==> src/rtl/morse_pkg.sv <==
// Shared constants, state encoding and symbol-accumulator type for the morse receive path.
// Latency: n/a (declarations only).
// Backpressure: n/a.
package morse_pkg;

  // Symbol accumulator geometry: up to 6 symbols, length 0..6
  localparam int PAT_W = 6;
  localparam int LEN_W = 4;

  // Timing thresholds expressed in dot units
  localparam int DASH_UNITS     = 2;
  localparam int CHAR_GAP_UNITS = 2;
  localparam int WORD_GAP_UNITS = 5;
  localparam int SAT_UNITS      = 7;

  localparam logic [7:0] ASCII_SPACE = 8'h20;
  localparam logic [7:0] ASCII_QMARK = 8'h3F;

  typedef enum logic [2:0] {
    ST_IDLE  = 3'd0,
    ST_MARK  = 3'd1,
    ST_SPACE = 3'd2,
    ST_EMIT  = 3'd3,
    ST_WORD  = 3'd4
  } state_t;

  // Pending character: first symbol in pat[0], dot = 1, dash = 0
  typedef struct packed {
    logic             ovf;
    logic [LEN_W-1:0] len;
    logic [PAT_W-1:0] pat;
  } sym_t;

endpackage

==> src/rtl/morse_code_to_ascii.sv <==
// Combinational lookup from (pattern, length) to uppercase ASCII, with a hit flag.
// Latency: 0 cycles (pure combinational).
// Backpressure: none.
// Ports: pat/len = accumulated symbols (pat[0] first, dot = 1); ascii = character on hit, 0 otherwise; hit = pattern known.
module morse_code_to_ascii
  import morse_pkg::*;
(
  input  logic [PAT_W-1:0] pat,
  input  logic [LEN_W-1:0] len,
  output logic [7:0]       ascii,
  output logic             hit
);

  // Patterns are written MSB-first, so the morse string reads right to left.
  always_comb begin
    ascii = 8'h00;
    hit   = 1'b1;
    case ({len, pat})
      {4'd2, 6'b000001}: ascii = "A";
      {4'd4, 6'b001110}: ascii = "B";
      {4'd4, 6'b001010}: ascii = "C";
      {4'd3, 6'b000110}: ascii = "D";
      {4'd1, 6'b000001}: ascii = "E";
      {4'd4, 6'b001011}: ascii = "F";
      {4'd3, 6'b000100}: ascii = "G";
      {4'd4, 6'b001111}: ascii = "H";
      {4'd2, 6'b000011}: ascii = "I";
      {4'd4, 6'b000001}: ascii = "J";
      {4'd3, 6'b000010}: ascii = "K";
      {4'd4, 6'b001101}: ascii = "L";
      {4'd2, 6'b000000}: ascii = "M";
      {4'd2, 6'b000010}: ascii = "N";
      {4'd3, 6'b000000}: ascii = "O";
      {4'd4, 6'b001001}: ascii = "P";
      {4'd4, 6'b000100}: ascii = "Q";
      {4'd3, 6'b000101}: ascii = "R";
      {4'd3, 6'b000111}: ascii = "S";
      {4'd1, 6'b000000}: ascii = "T";
      {4'd3, 6'b000011}: ascii = "U";
      {4'd4, 6'b000111}: ascii = "V";
      {4'd3, 6'b000001}: ascii = "W";
      {4'd4, 6'b000110}: ascii = "X";
      {4'd4, 6'b000010}: ascii = "Y";
      {4'd4, 6'b001100}: ascii = "Z";
      {4'd5, 6'b000000}: ascii = "0";
      {4'd5, 6'b000001}: ascii = "1";
      {4'd5, 6'b000011}: ascii = "2";
      {4'd5, 6'b000111}: ascii = "3";
      {4'd5, 6'b001111}: ascii = "4";
      {4'd5, 6'b011111}: ascii = "5";
      {4'd5, 6'b011110}: ascii = "6";
      {4'd5, 6'b011100}: ascii = "7";
      {4'd5, 6'b011000}: ascii = "8";
      {4'd5, 6'b010000}: ascii = "9";
      {4'd6, 6'b010101}: ascii = ".";
      {4'd6, 6'b001100}: ascii = ",";
      {4'd6, 6'b110011}: ascii = "?";
      {4'd6, 6'b100001}: ascii = 8'h27;  // apostrophe
      {4'd5, 6'b010110}: ascii = "/";
      {4'd5, 6'b010010}: ascii = "(";
      {4'd6, 6'b010010}: ascii = ")";
      {4'd6, 6'b111000}: ascii = ":";
      {4'd5, 6'b001110}: ascii = "=";
      {4'd5, 6'b010101}: ascii = "+";
      {4'd6, 6'b011110}: ascii = "-";
      {4'd6, 6'b101101}: ascii = 8'h22;  // double quote
      {4'd6, 6'b101001}: ascii = "@";
      default:           hit   = 1'b0;
    endcase
  end

endmodule

==> src/rtl/morse_key_decoder.sv <==
// Decodes a single morse key level into ASCII characters plus one space per word gap.
// Latency: character pulse 2U+1 cycles after the last key_s fall; word space 5U+1 cycles after it.
// Backpressure: none; ascii_o/valid_o/err_o are single-cycle pulses that must be captured when seen.
// Ports: clk_i, rst_i (sync, active-high), key_i (raw key, 1 = mark), ascii_o, valid_o, err_o, busy_o.
module morse_key_decoder
  import morse_pkg::*;
#(
  parameter int CLKS_PER_UNIT = 1_000_000
) (
  input  logic       clk_i,
  input  logic       rst_i,
  input  logic       key_i,
  output logic [7:0] ascii_o,
  output logic       valid_o,
  output logic       err_o,
  output logic       busy_o
);

  localparam int CNT_W = $clog2(SAT_UNITS * CLKS_PER_UNIT + 1);
  localparam logic [CNT_W-1:0] CNT_SAT  = CNT_W'(SAT_UNITS * CLKS_PER_UNIT);
  localparam logic [CNT_W-1:0] DASH_CNT = CNT_W'(DASH_UNITS * CLKS_PER_UNIT);
  // SPACE leaves one count early because EMIT adds a cycle before the
  // registered pulse; both pulses then land threshold+1 cycles after the fall.
  localparam logic [CNT_W-1:0] CHAR_LAST = CNT_W'(CHAR_GAP_UNITS * CLKS_PER_UNIT - 1);
  localparam logic [CNT_W-1:0] WORD_CNT  = CNT_W'(WORD_GAP_UNITS * CLKS_PER_UNIT);

  logic             key_meta;
  logic             key_s;
  logic             key_d;
  logic             key_rise;
  logic             key_fall;
  logic [CNT_W-1:0] cnt;
  state_t           state;
  state_t           state_nxt;
  sym_t             sym;
  sym_t             sym_nxt;
  logic [7:0]       ascii_nxt;
  logic             valid_nxt;
  logic             err_nxt;
  logic [7:0]       lut_ascii;
  logic             lut_hit;

  assign key_rise = key_s & ~key_d;
  assign key_fall = ~key_s & key_d;
  assign busy_o   = (state == ST_MARK) || (state == ST_SPACE) || (state == ST_EMIT);

  morse_code_to_ascii u_lut (
    .pat   (sym.pat),
    .len   (sym.len),
    .ascii (lut_ascii),
    .hit   (lut_hit)
  );

  always_ff @(posedge clk_i) begin
    if (rst_i) begin
      key_meta <= 1'b0;
      key_s    <= 1'b0;
      key_d    <= 1'b0;
      cnt      <= '0;
      state    <= ST_IDLE;
      sym      <= '0;
      ascii_o  <= 8'h00;
      valid_o  <= 1'b0;
      err_o    <= 1'b0;
    end else begin
      key_meta <= key_i;
      key_s    <= key_meta;
      key_d    <= key_s;
      // On an edge cycle cnt still holds the length of the level that just ended.
      if (key_rise || key_fall) begin
        cnt <= CNT_W'(1);
      end else if (cnt != CNT_SAT) begin
        cnt <= cnt + 1'b1;
      end
      state   <= state_nxt;
      sym     <= sym_nxt;
      ascii_o <= ascii_nxt;
      valid_o <= valid_nxt;
      err_o   <= err_nxt;
    end
  end

  always_comb begin
    state_nxt = state;
    sym_nxt   = sym;
    ascii_nxt = 8'h00;
    valid_nxt = 1'b0;
    err_nxt   = 1'b0;
    case (state)
      ST_IDLE: begin
        if (key_rise) state_nxt = ST_MARK;
      end
      ST_MARK: begin
        if (key_fall) begin
          if (sym.len == LEN_W'(PAT_W)) begin
            sym_nxt.ovf = 1'b1;
          end else begin
            if (cnt < DASH_CNT) sym_nxt.pat = sym.pat | (PAT_W'(1) << sym.len);
            sym_nxt.len = sym.len + 1'b1;
          end
          state_nxt = ST_SPACE;
        end
      end
      ST_SPACE: begin
        if (key_rise) begin
          state_nxt = ST_MARK;
        end else if (cnt >= CHAR_LAST) begin
          state_nxt = ST_EMIT;
        end
      end
      ST_EMIT: begin
        if (lut_hit && !sym.ovf) begin
          ascii_nxt = lut_ascii;
          valid_nxt = 1'b1;
        end else begin
          ascii_nxt = ASCII_QMARK;
          err_nxt   = 1'b1;
        end
        sym_nxt   = '0;
        state_nxt = ST_WORD;
      end
      ST_WORD: begin
        // Level test: a rise that arrived during EMIT is picked up here.
        if (key_s) begin
          state_nxt = ST_MARK;
        end else if (cnt >= WORD_CNT) begin
          ascii_nxt = ASCII_SPACE;
          valid_nxt = 1'b1;
          state_nxt = ST_IDLE;
        end
      end
      default: state_nxt = ST_IDLE;
    endcase
  end

endmodule

==> config.mk <==
export PLATFORM = ihp-sg13g2
export DESIGN_NAME = morse_key_decoder
export DESIGN_NICKNAME = d
export VERILOG_FILES = /design/src/rtl/morse_pkg.sv /design/src/rtl/morse_code_to_ascii.sv /design/src/rtl/morse_key_decoder.sv
export SDC_FILE = /design/constraint.sdc
export NUM_CORES = 1
export LEC_CHECK = 0
export BUFFER_PORTS_ARGS = -buffer_cell sg13g2_buf_1
export CORE_MARGIN = 17
export CORE_UTILIZATION = 63
export DETAILED_ROUTE_END_ITERATION = 12
export GPL_ROUTABILITY_DRIVEN = 0
export PLACE_DENSITY = 0.83
export SKIP_LAST_GASP = 1
export SYNTH_ARGS = -nofsm -noshare
export SYNTH_HDL_FRONTEND = slang
export SYNTH_SLANG_ARGS = --single-unit
==> constraint.sdc <==
create_clock -name clk_i -period 1.95 [get_ports clk_i]
set_clock_uncertainty 0.1 [all_clocks]
set_input_delay 0.0975 -clock clk_i [delete_from_list [all_inputs] [get_ports clk_i]]
set_output_delay 0.0975 -clock clk_i [all_outputs]
set_load 0.05 [all_outputs]
==> ihp-sg13g2_excerpts/config.mk <==
# From ihp-sg13g2/config.mk (excerpt)
# A value set with ?= is a default, which the design's own settings replace.
export DONT_USE_CELLS += \
sg13g2_lgcp_1 \
sg13g2_sighold \
sg13g2_slgcp_1 \
sg13g2_dfrbp_2
export IO_PLACER_V ?= Metal2
export IO_PLACER_H ?= Metal3
export MIN_ROUTING_LAYER    ?= Metal2
export MAX_ROUTING_LAYER    ?= Metal5
==> ihp-sg13g2_excerpts/tech.lef <==
# From ihp-sg13g2/lef/sg13g2_tech.lef (excerpt)
LAYER Metal2
  TYPE ROUTING ;
  DIRECTION VERTICAL ;
  PITCH 0.48 ;
  WIDTH 0.20 ;
END Metal2
LAYER Metal3
  TYPE ROUTING ;
  DIRECTION HORIZONTAL ;
  PITCH 0.42 ;
  WIDTH 0.20 ;
END Metal3
LAYER Metal4
  TYPE ROUTING ;
  DIRECTION VERTICAL ;
  PITCH 0.48 ;
  WIDTH 0.20 ;
END Metal4
LAYER Metal5
  TYPE ROUTING ;
  DIRECTION HORIZONTAL ;
  PITCH 0.42 ;
  WIDTH 0.20 ;
END Metal5
# From ihp-sg13g2/lef/sg13g2_stdcell.lef (excerpt)
SITE CoreSite
  CLASS CORE ;
  SIZE 0.48 BY 3.78 ;
END CoreSite
==> ihp-sg13g2_excerpts/setRC.tcl <==
# From ihp-sg13g2/setRC.tcl (excerpt)
# kohm/um and pF/um, for estimates until the routed wires are extracted.
set_layer_rc -layer Metal2 -resistance 2.53519E-03 -capacitance 1.69121E-04
set_layer_rc -layer Metal3 -resistance 1.54329E-03 -capacitance 1.82832E-04
set_layer_rc -layer Metal4 -resistance 6.31424E-04 -capacitance 1.66454E-04
set_layer_rc -layer Metal5 -resistance 6.84051E-04 -capacitance 8.57431E-05
set_wire_rc -signal -resistance 2.07259E-03 -capacitance 1.73072E-04
set_wire_rc -clock -resistance 2.48603E-03 -capacitance 1.44812E-04
==> ihp-sg13g2_excerpts/cells.lib <==
/* An excerpt, not the whole library; the values are those that the flow read. It holds, for a
   selection of cell families, the type with the most total area after synthesis. It also covers
   part of the worst setup path after layout. Delay tables are given for some arcs of that path. Of
   an arc's conditions, only those that set its delay on the path are kept. Other cells, attributes
   and tables are omitted. */
/* ihp-sg13g2/lib/sg13g2_stdcell_typ_1p20V_25C.lib */
library (sg13g2_stdcell_typ_1p20V_25C) {
  delay_model : table_lookup;
  capacitive_load_unit (1,pf);
  leakage_power_unit : "1pW";
  time_unit : "1ns";
  voltage_unit : "1V";
  input_threshold_pct_fall : 50;
  input_threshold_pct_rise : 50;
  nom_temperature : 25;
  nom_voltage : 1.2;
  output_threshold_pct_fall : 50;
  output_threshold_pct_rise : 50;
  slew_lower_threshold_pct_fall : 20;
  slew_lower_threshold_pct_rise : 20;
  slew_upper_threshold_pct_fall : 80;
  slew_upper_threshold_pct_rise : 80;
  operating_conditions (sg13g2_stdcell_typ_1p20V_25C) {
    process : 1;
    temperature : 25;
    voltage : 1.2;
  }
  lu_table_template (TIMING_DELAY_7x7ds1) {
    variable_1 : input_net_transition;
    variable_2 : total_output_net_capacitance;
  }
  cell (sg13g2_a21oi_1) {
    area : 9.072;
    cell_leakage_power : 114.477;
    pin (Y) {
      direction : "output";
      function : "!((A1*A2)+B1)";
    }
    pin (A1) {
      direction : "input";
      capacitance : 0.00301392;
    }
    pin (A2) {
      direction : "input";
      capacitance : 0.00304949;
    }
    pin (B1) {
      direction : "input";
      capacitance : 0.00287829;
    }
  }
  cell (sg13g2_a22oi_1) {
    area : 10.8486;
    pin (Y) {
      direction : "output";
      function : "!((A1*A2)+(B1*B2))";
      timing () {
        related_pin : "B2";
        timing_sense : negative_unate;
        timing_type : combinational;
        when : "(A1 * !A2)";
        cell_rise (TIMING_DELAY_7x7ds1) {
          index_1 ("0.0186, 0.0966, 0.174, 0.3294, 0.6408, 1.263, 2.5074");
          index_2 ("0.001, 0.0234, 0.039, 0.0648, 0.108, 0.18, 0.3");
          values ( \
            "0.0488768, 0.181292, 0.271338, 0.41983, 0.66821, 1.08206, 1.77091", \
            "0.0767183, 0.216653, 0.307048, 0.455959, 0.704842, 1.11851, 1.80894", \
            "0.0944001, 0.250369, 0.341671, 0.49049, 0.739276, 1.15394, 1.84245", \
            "0.118289, 0.310258, 0.410019, 0.563008, 0.81227, 1.22599, 1.91567", \
            "0.150558, 0.4019, 0.523683, 0.69707, 0.958837, 1.37604, 2.06512", \
            "0.191179, 0.527392, 0.684325, 0.902302, 1.20882, 1.66016, 2.35871", \
            "0.240286, 0.68933, 0.902984, 1.18863, 1.58235, 2.12844, 2.91052" \
          );
        }
      }
    }
    pin (A1) {
      direction : "input";
      capacitance : 0.00310361;
    }
    pin (A2) {
      direction : "input";
      capacitance : 0.00309569;
    }
    pin (B1) {
      direction : "input";
      capacitance : 0.00303787;
    }
    pin (B2) {
      direction : "input";
      capacitance : 0.00301539;
    }
  }
  cell (sg13g2_buf_8) {
    area : 23.5872;
    cell_leakage_power : 692.69;
    pin (X) {
      direction : "output";
      function : "A";
    }
    pin (A) {
      direction : "input";
      capacitance : 0.00856578;
    }
  }
  cell (sg13g2_dfrbpq_1) {
    area : 48.9888;
    cell_leakage_power : 510.516;
    pin (Q) {
      direction : "output";
      function : "IQ";
    }
    pin (CLK) {
      direction : "input";
      capacitance : 0.00276968;
    }
    pin (D) {
      direction : "input";
      capacitance : 0.00141962;
    }
    pin (RESET_B) {
      direction : "input";
      capacitance : 0.00508666;
    }
    ff (IQ,IQN) {
      clear : "RESET_B'";
      clocked_on : "CLK";
      next_state : "D";
    }
  }
  cell (sg13g2_nor2_1) {
    area : 7.2576;
    cell_leakage_power : 82.9235;
    pin (Y) {
      direction : "output";
      function : "!(A+B)";
    }
    pin (A) {
      direction : "input";
      capacitance : 0.00304068;
    }
    pin (B) {
      direction : "input";
      capacitance : 0.00291906;
    }
  }
  cell (sg13g2_nor4_1) {
    area : 10.8864;
    pin (Y) {
      direction : "output";
      function : "!(A+B+C+D)";
      timing () {
        related_pin : "B";
        timing_sense : negative_unate;
        timing_type : combinational;
        cell_fall (TIMING_DELAY_7x7ds1) {
          index_1 ("0.0186, 0.0966, 0.174, 0.3294, 0.6408, 1.263, 2.5074");
          index_2 ("0.001, 0.0234, 0.039, 0.0648, 0.108, 0.18, 0.3");
          values ( \
            "0.0302122, 0.0833234, 0.118514, 0.176243, 0.272725, 0.432548, 0.698879", \
            "0.0628627, 0.130771, 0.167919, 0.226354, 0.322585, 0.482513, 0.748978", \
            "0.0823981, 0.167724, 0.210465, 0.273354, 0.371582, 0.531697, 0.7979", \
            "0.109183, 0.224214, 0.277916, 0.353331, 0.462399, 0.628216, 0.895255", \
            "0.144827, 0.306696, 0.37989, 0.47775, 0.613433, 0.804694, 1.08854", \
            "0.188167, 0.421961, 0.525226, 0.660719, 0.843342, 1.08657, 1.42466", \
            "0.234983, 0.566922, 0.719439, 0.916814, 1.1703, 1.50681, 1.94678" \
          );
        }
      }
    }
    pin (A) {
      direction : "input";
      capacitance : 0.00298675;
    }
    pin (B) {
      direction : "input";
      capacitance : 0.003003;
    }
    pin (C) {
      direction : "input";
      capacitance : 0.00297233;
    }
    pin (D) {
      direction : "input";
      capacitance : 0.00283259;
    }
  }
}
Use of the excerpt's cells after synthesis
{"cell": "dfrbpq_1", "count": 49, "area_um2": 2400.5}
{"cell": "nor2_1", "count": 57, "area_um2": 413.7}
{"cell": "buf_8", "count": 17, "area_um2": 401.0}
{"cell": "a21oi_1", "count": 27, "area_um2": 244.9}
{"cell": "nor4_1", "count": 19, "area_um2": 206.8}
{"cell": "a22oi_1", "count": 6, "area_um2": 65.1}
{"cell": "other types (35)", "count": 263, "area_um2": 2707.1}
{"cell": "all cells", "count": 438, "area_um2": 6439.1}

Cell delays on the worst setup path of the routed design
Extracted parasitics: loads include the wires, and delays are computed at the effective capacitance, not at the whole load.
{"block": "layout_launch", "kind": "reg-to-reg", "launch_clk_at_ns": 0.2274}
{"cell": "dfrbpq_1", "arc": "CLK to Q", "edges": "rise to fall", "wire_delay_in_ns": 0.0000, "in_slew_ns": 0.0451, "output_load_pF": 0.0390, "arc_delay_ns": 0.2560, "t_out_ns": 0.4834}
{"cell": "buf_1", "arc": "A to X", "edges": "fall to fall", "wire_delay_in_ns": 0.0011, "in_slew_ns": 0.1246, "output_load_pF": 0.0268, "arc_delay_ns": 0.1573, "t_out_ns": 0.6418}
{"cell": "nand2b_1", "arc": "B to Y", "edges": "fall to rise", "wire_delay_in_ns": 0.0001, "in_slew_ns": 0.0898, "output_load_pF": 0.0215, "arc_delay_ns": 0.1229, "t_out_ns": 0.7649}
{"cell": "nor4_1", "arc": "B to Y", "edges": "rise to fall", "wire_delay_in_ns": 0.0006, "in_slew_ns": 0.1088, "output_load_pF": 0.0125, "arc_delay_ns": 0.1020, "t_out_ns": 0.8675}
{"cell": "a22oi_1", "arc": "B2 to Y", "edges": "fall to rise", "wire_delay_in_ns": 0.0000, "in_slew_ns": 0.0732, "output_load_pF": 0.0052, "arc_delay_ns": 0.0941, "t_out_ns": 0.9616}
{"cell": "nand4_1", "arc": "D to Y", "edges": "rise to fall", "wire_delay_in_ns": 0.0001, "in_slew_ns": 0.0915, "output_load_pF": 0.0132, "arc_delay_ns": 0.2060, "t_out_ns": 1.1677}
{"cell": "or4_2", "arc": "B to X", "edges": "fall to fall", "wire_delay_in_ns": 0.0002, "in_slew_ns": 0.1786, "output_load_pF": 0.0139, "arc_delay_ns": 0.3050, "t_out_ns": 1.4729}
{"cell": "or2_1", "arc": "A to X", "edges": "fall to fall", "wire_delay_in_ns": 0.0002, "in_slew_ns": 0.0687, "output_load_pF": 0.0206, "arc_delay_ns": 0.1685, "t_out_ns": 1.6417}
{"cell": "a21oi_1", "arc": "A1 to Y", "edges": "fall to rise", "wire_delay_in_ns": 0.0002, "in_slew_ns": 0.0817, "output_load_pF": 0.0040, "arc_delay_ns": 0.0858, "t_out_ns": 1.7276}
{"block": "layout_path_end", "arrival_time_ns": 1.7276, "t_required_ns": 1.9538, "path_slack_ns": 0.2262}

==> results.json <==
{
  "maxSlewViolCount": 0,
  "htree_levels": 3,
  "hold_path_startpoint": "key_meta$_SDFF_PP0_",
  "slew_headroom_pct": 86.06,
  "io_pins": 14,
  "cts.sinks": 49,
  "gr-usage-metal4_pct": 1.053,
  "period_share_pct": 88.40,
  "via_per_inst": 6.519,
  "antenna_found_initial": 0,
  "cts_buffers": 9,
  "min_to": "key_s$_SDFF_PP0_",
  "post_drt_wl_per_cell_um": 22.54,
  "place_ws_ns": 0.2930,
  "hold_buffers": 2,
  "synth_compound_area_share_pct": 9.746,
  "drive_above_1_share_pct": 4.752,
  "nWellTaps": 0,
  "synth_top_cell_area_share_pct": 37.28,
  "drtIter0Drc": 493,
  "fin_nets": 503,
  "max_stage_delay_ns": 0.30,
  "status": "finished clean",
  "grt_max_degree": 9,
  "clk_path_buf_depth": 2,
  "numPortBuffers": 12,
  "antennaDiodeCount": 0,
  "synthSimpleGateAreaFrac_pct": 35.65,
  "whs_ns": 0.1809,
  "netSwitchingFraction_pct": 14.50,
  "cts_resized": 0,
  "max_freq_mhz": 580.1,
  "drv_fanout": 0,
  "num_rows": 26,
  "synth_cells": 438,
  "ant_nets": 0,
  "worst_path_max_delay_cell": "or4_2",
  "seq_area_frac_synth_pct": 37.28,
  "synth_mux_area_share_pct": 0.2818,
  "post-cts-setup-buffers": 0,
  "die_h_um": 135.1,
  "clkPwrFrac_pct": 22.2,
  "dr.pass1.iters": 4,
  "synth_area_per_cell_um2": 14.70,
  "synth_comb_area_leader": "simple AND/OR/NAND/NOR gates",
  "die_w_um": 135.1,
  "power_density_nw_per_um2": 274.6,
  "top_usage_layer": "Metal2",
  "critPathMaxFanout": 8,
  "synth_top_cell_by_area": "dfrbpq_1",
  "hold_depth": 1,
  "crit_arrival_ns": 1.73,
  "fin_crit_ns": 1.724,
  "clockRootBuffer": "buf_4",
  "grt_use_total_pct": 8.908,
  "dp_hpwl_mm": 8.890,
  "start_util_pct": 65.00,
  "finalSetupViolCount": 0,
  "clk_latency_ns": 0.23,
  "area_growth_pct": 3.184,
  "synthTopCellsByArea": "dfrbpq_1 (37%), nor2_1 (6.4%), buf_8 (6.2%), a21oi_1 (3.8%), nor3_1 (3.5%)",
  "worstPathRequired_ns": 1.95,
  "synth_area_um2": 6439,
  "path_cells": "buf_1, nand2b_1, nor4_1, a22oi_1, nand4_1, or4_2, or2_1, a21oi_1",
  "r2r_setup_slack_ns": 0.23,
  "path_class": "flop to flop",
  "die_area_um2": 18250,
  "final-hold-violation-count": 0,
  "cts_tree": "done",
  "crit_family": "simple AND/OR/NAND/NOR gates",
  "r2r_cells": 8,
  "finalSetupTns_ns": 0,
  "start_kind": "flop",
  "num_vias": 3292,
  "crit_buf_inv": 1,
  "r2r_start": "sym[0]$_SDFFE_PP0P_",
  "setup_slack_ns": 0.2262,
  "clkTransAtPathRegs_ns": 0.05,
  "ir_drop_v": 0.001627,
  "synth.distinct_cells": 41,
  "utilization_pct": 67.07,
  "worstHoldPathType": "flop to flop",
  "p_leak_nw": 231.9,
  "drv_cap": 0,
  "wirelength_mm": 11.38,
  "grt_pass1_vias": 3095,
  "comb_power_share_pct": 2.7,
  "r2r_end": "ascii_o[2]$_SDFF_PP0_",
  "synth-xor-area-share_pct": 5.636,
  "switchingPower_uw": 264.6,
  "drc_errors": 0,
  "intPower_mw": 1.560,
  "crit_path_end_kind": "flop",
  "metal2_usage_pct": 25.24,
  "grtUsagemetal3_pct": 11.17,
  "synth_warnings": 1,
  "seqPwrFrac_pct": 75.1,
  "rsz0062_at_grt": "false",
  "grt_remaining_overflow": 0,
  "core_um2": 9907,
  "grt_first_pass_wirelength_mm": 18.81,
  "worst_slew_pin_slew_ns": 0.3496,
  "ys_ff_latch": 49
}
[metrics by stage]
step | instances | area [µm²] | power (mW)
4_1_cts | 505 | 6644 | 1.834
6_report | 505 | 6644 | 1.825
2_1_floorplan | 486 | 6788 | 1.427
3_3_place_gp | 487 | 6443 | 1.433
5_1_grt | 505 | 6644 | 1.880
3_5_place_dp | 487 | 6443 | 1.434
[cell families after synthesis]
| logic type | Yosys count |
|---|---|
| buffers and inverters | 51 |
| flip-flops | 49 |
| AND/OR/NAND/NOR | 246 |
| other | 2 |
| multiplexers | 1 |
| XOR/XNOR | 25 |
| AO/OA/AOI/OAI | 64 |
[synthesized netlist by cell type (all sizes together)]
library cell / instances
nand2b: 14
nand3: 23
nor4: 22
and3: 6
a221oi: 6
inv: 11
nor2: 58
nand3b: 4
tielo: 1
a22oi: 6
or3: 7
or4: 3
and2: 7
buf: 40
dfrbpq: 49
mux2: 1
xnor2: 12
and4: 2
nor2b: 16
a21o: 1
or2: 12
xor2: 13
nand2: 31
tiehi: 1
a21oi: 27
o21ai: 24
nor3: 27
nand4: 14
[state kept, by name, indices dropped and copies added (netlist names)]
name,count
cnt,23
sym,11
ascii_o,7
state,3
err_o,1
key_d,1
key_meta,1
key_s,1
valid_o,1
[worst max-delay path by stage]
stage                        startpoint                     to  slack, ns  cells past startpoint
floorplan           cnt[1]$_SDFFE_PP0P_   cnt[21]$_SDFFE_PP0P_       0.46                     10
global placement    sym[0]$_SDFFE_PP0P_  ascii_o[0]$_SDFF_PP0_       0.31                      8
detailed placement  sym[0]$_SDFFE_PP0P_  ascii_o[3]$_SDFF_PP0_       0.29                      8
CTS                 sym[0]$_SDFFE_PP0P_  ascii_o[3]$_SDFF_PP0_       0.24                      8
global route        sym[0]$_SDFFE_PP0P_  ascii_o[1]$_SDFF_PP0_       0.11                      8
finish              sym[0]$_SDFFE_PP0P_  ascii_o[2]$_SDFF_PP0_       0.23                      8
[power groups by stage]
stage	clock network, mW	logic, mW	registers (mW)
global placement	0	0.0447	1.39
CTS	0.417	0.0480	1.37
floorplan	0	0.0395	1.39
global route	0.454	0.0575	1.37
detailed placement	0	0.0454	1.39
finish	0.405	0.0500	1.37
[placed cells by master, fill, tap and decap left out, types with 3 or more instances in the layout]
cell type   n
nor2_1     57
dfrbpq_1   49
tiehi      49
buf_1      40
nand2_1    30
a21oi_1    27
nor3_1     25
o21ai_1    24
nand3_1    23
nor4_1     19
inv_1      17
nor2b_1    14
nand4_1    14
nand2b_1   13
xor2_1     13
xnor2_1    12
or2_1      11
buf_4       9
and2_1      7
or3_1       7
a22oi_1     6
a221oi_1    6
and3_1      5
nand3b_1    4
nor4_2      3
[layer usage]
| layer | routed length, µm | share of wire, % | vias to the layer above |
|---|---|---|---|
| Metal5 | 12 | 0.11 | - |
| Metal4 | 1213 | 11 | 2 |
| Metal3 | 4076 | 36 | 215 |
| Metal2 | 6080 | 53 | 1440 |
| Metal1 | - | - | 1635 |
[cell type report]
type | count | area (µm²)
clock buffer | 9 | 130.6
clock inverter | 7 | 38.10
fill | 503 | 3262
inverter | 11 | 61.69
multi-input combinational | 336 | 3304
sequential | 49 | 2400
tie | 50 | 362.9
timing repair buffer | 43 | 346.6
Power figures use the tool's default switching activity.
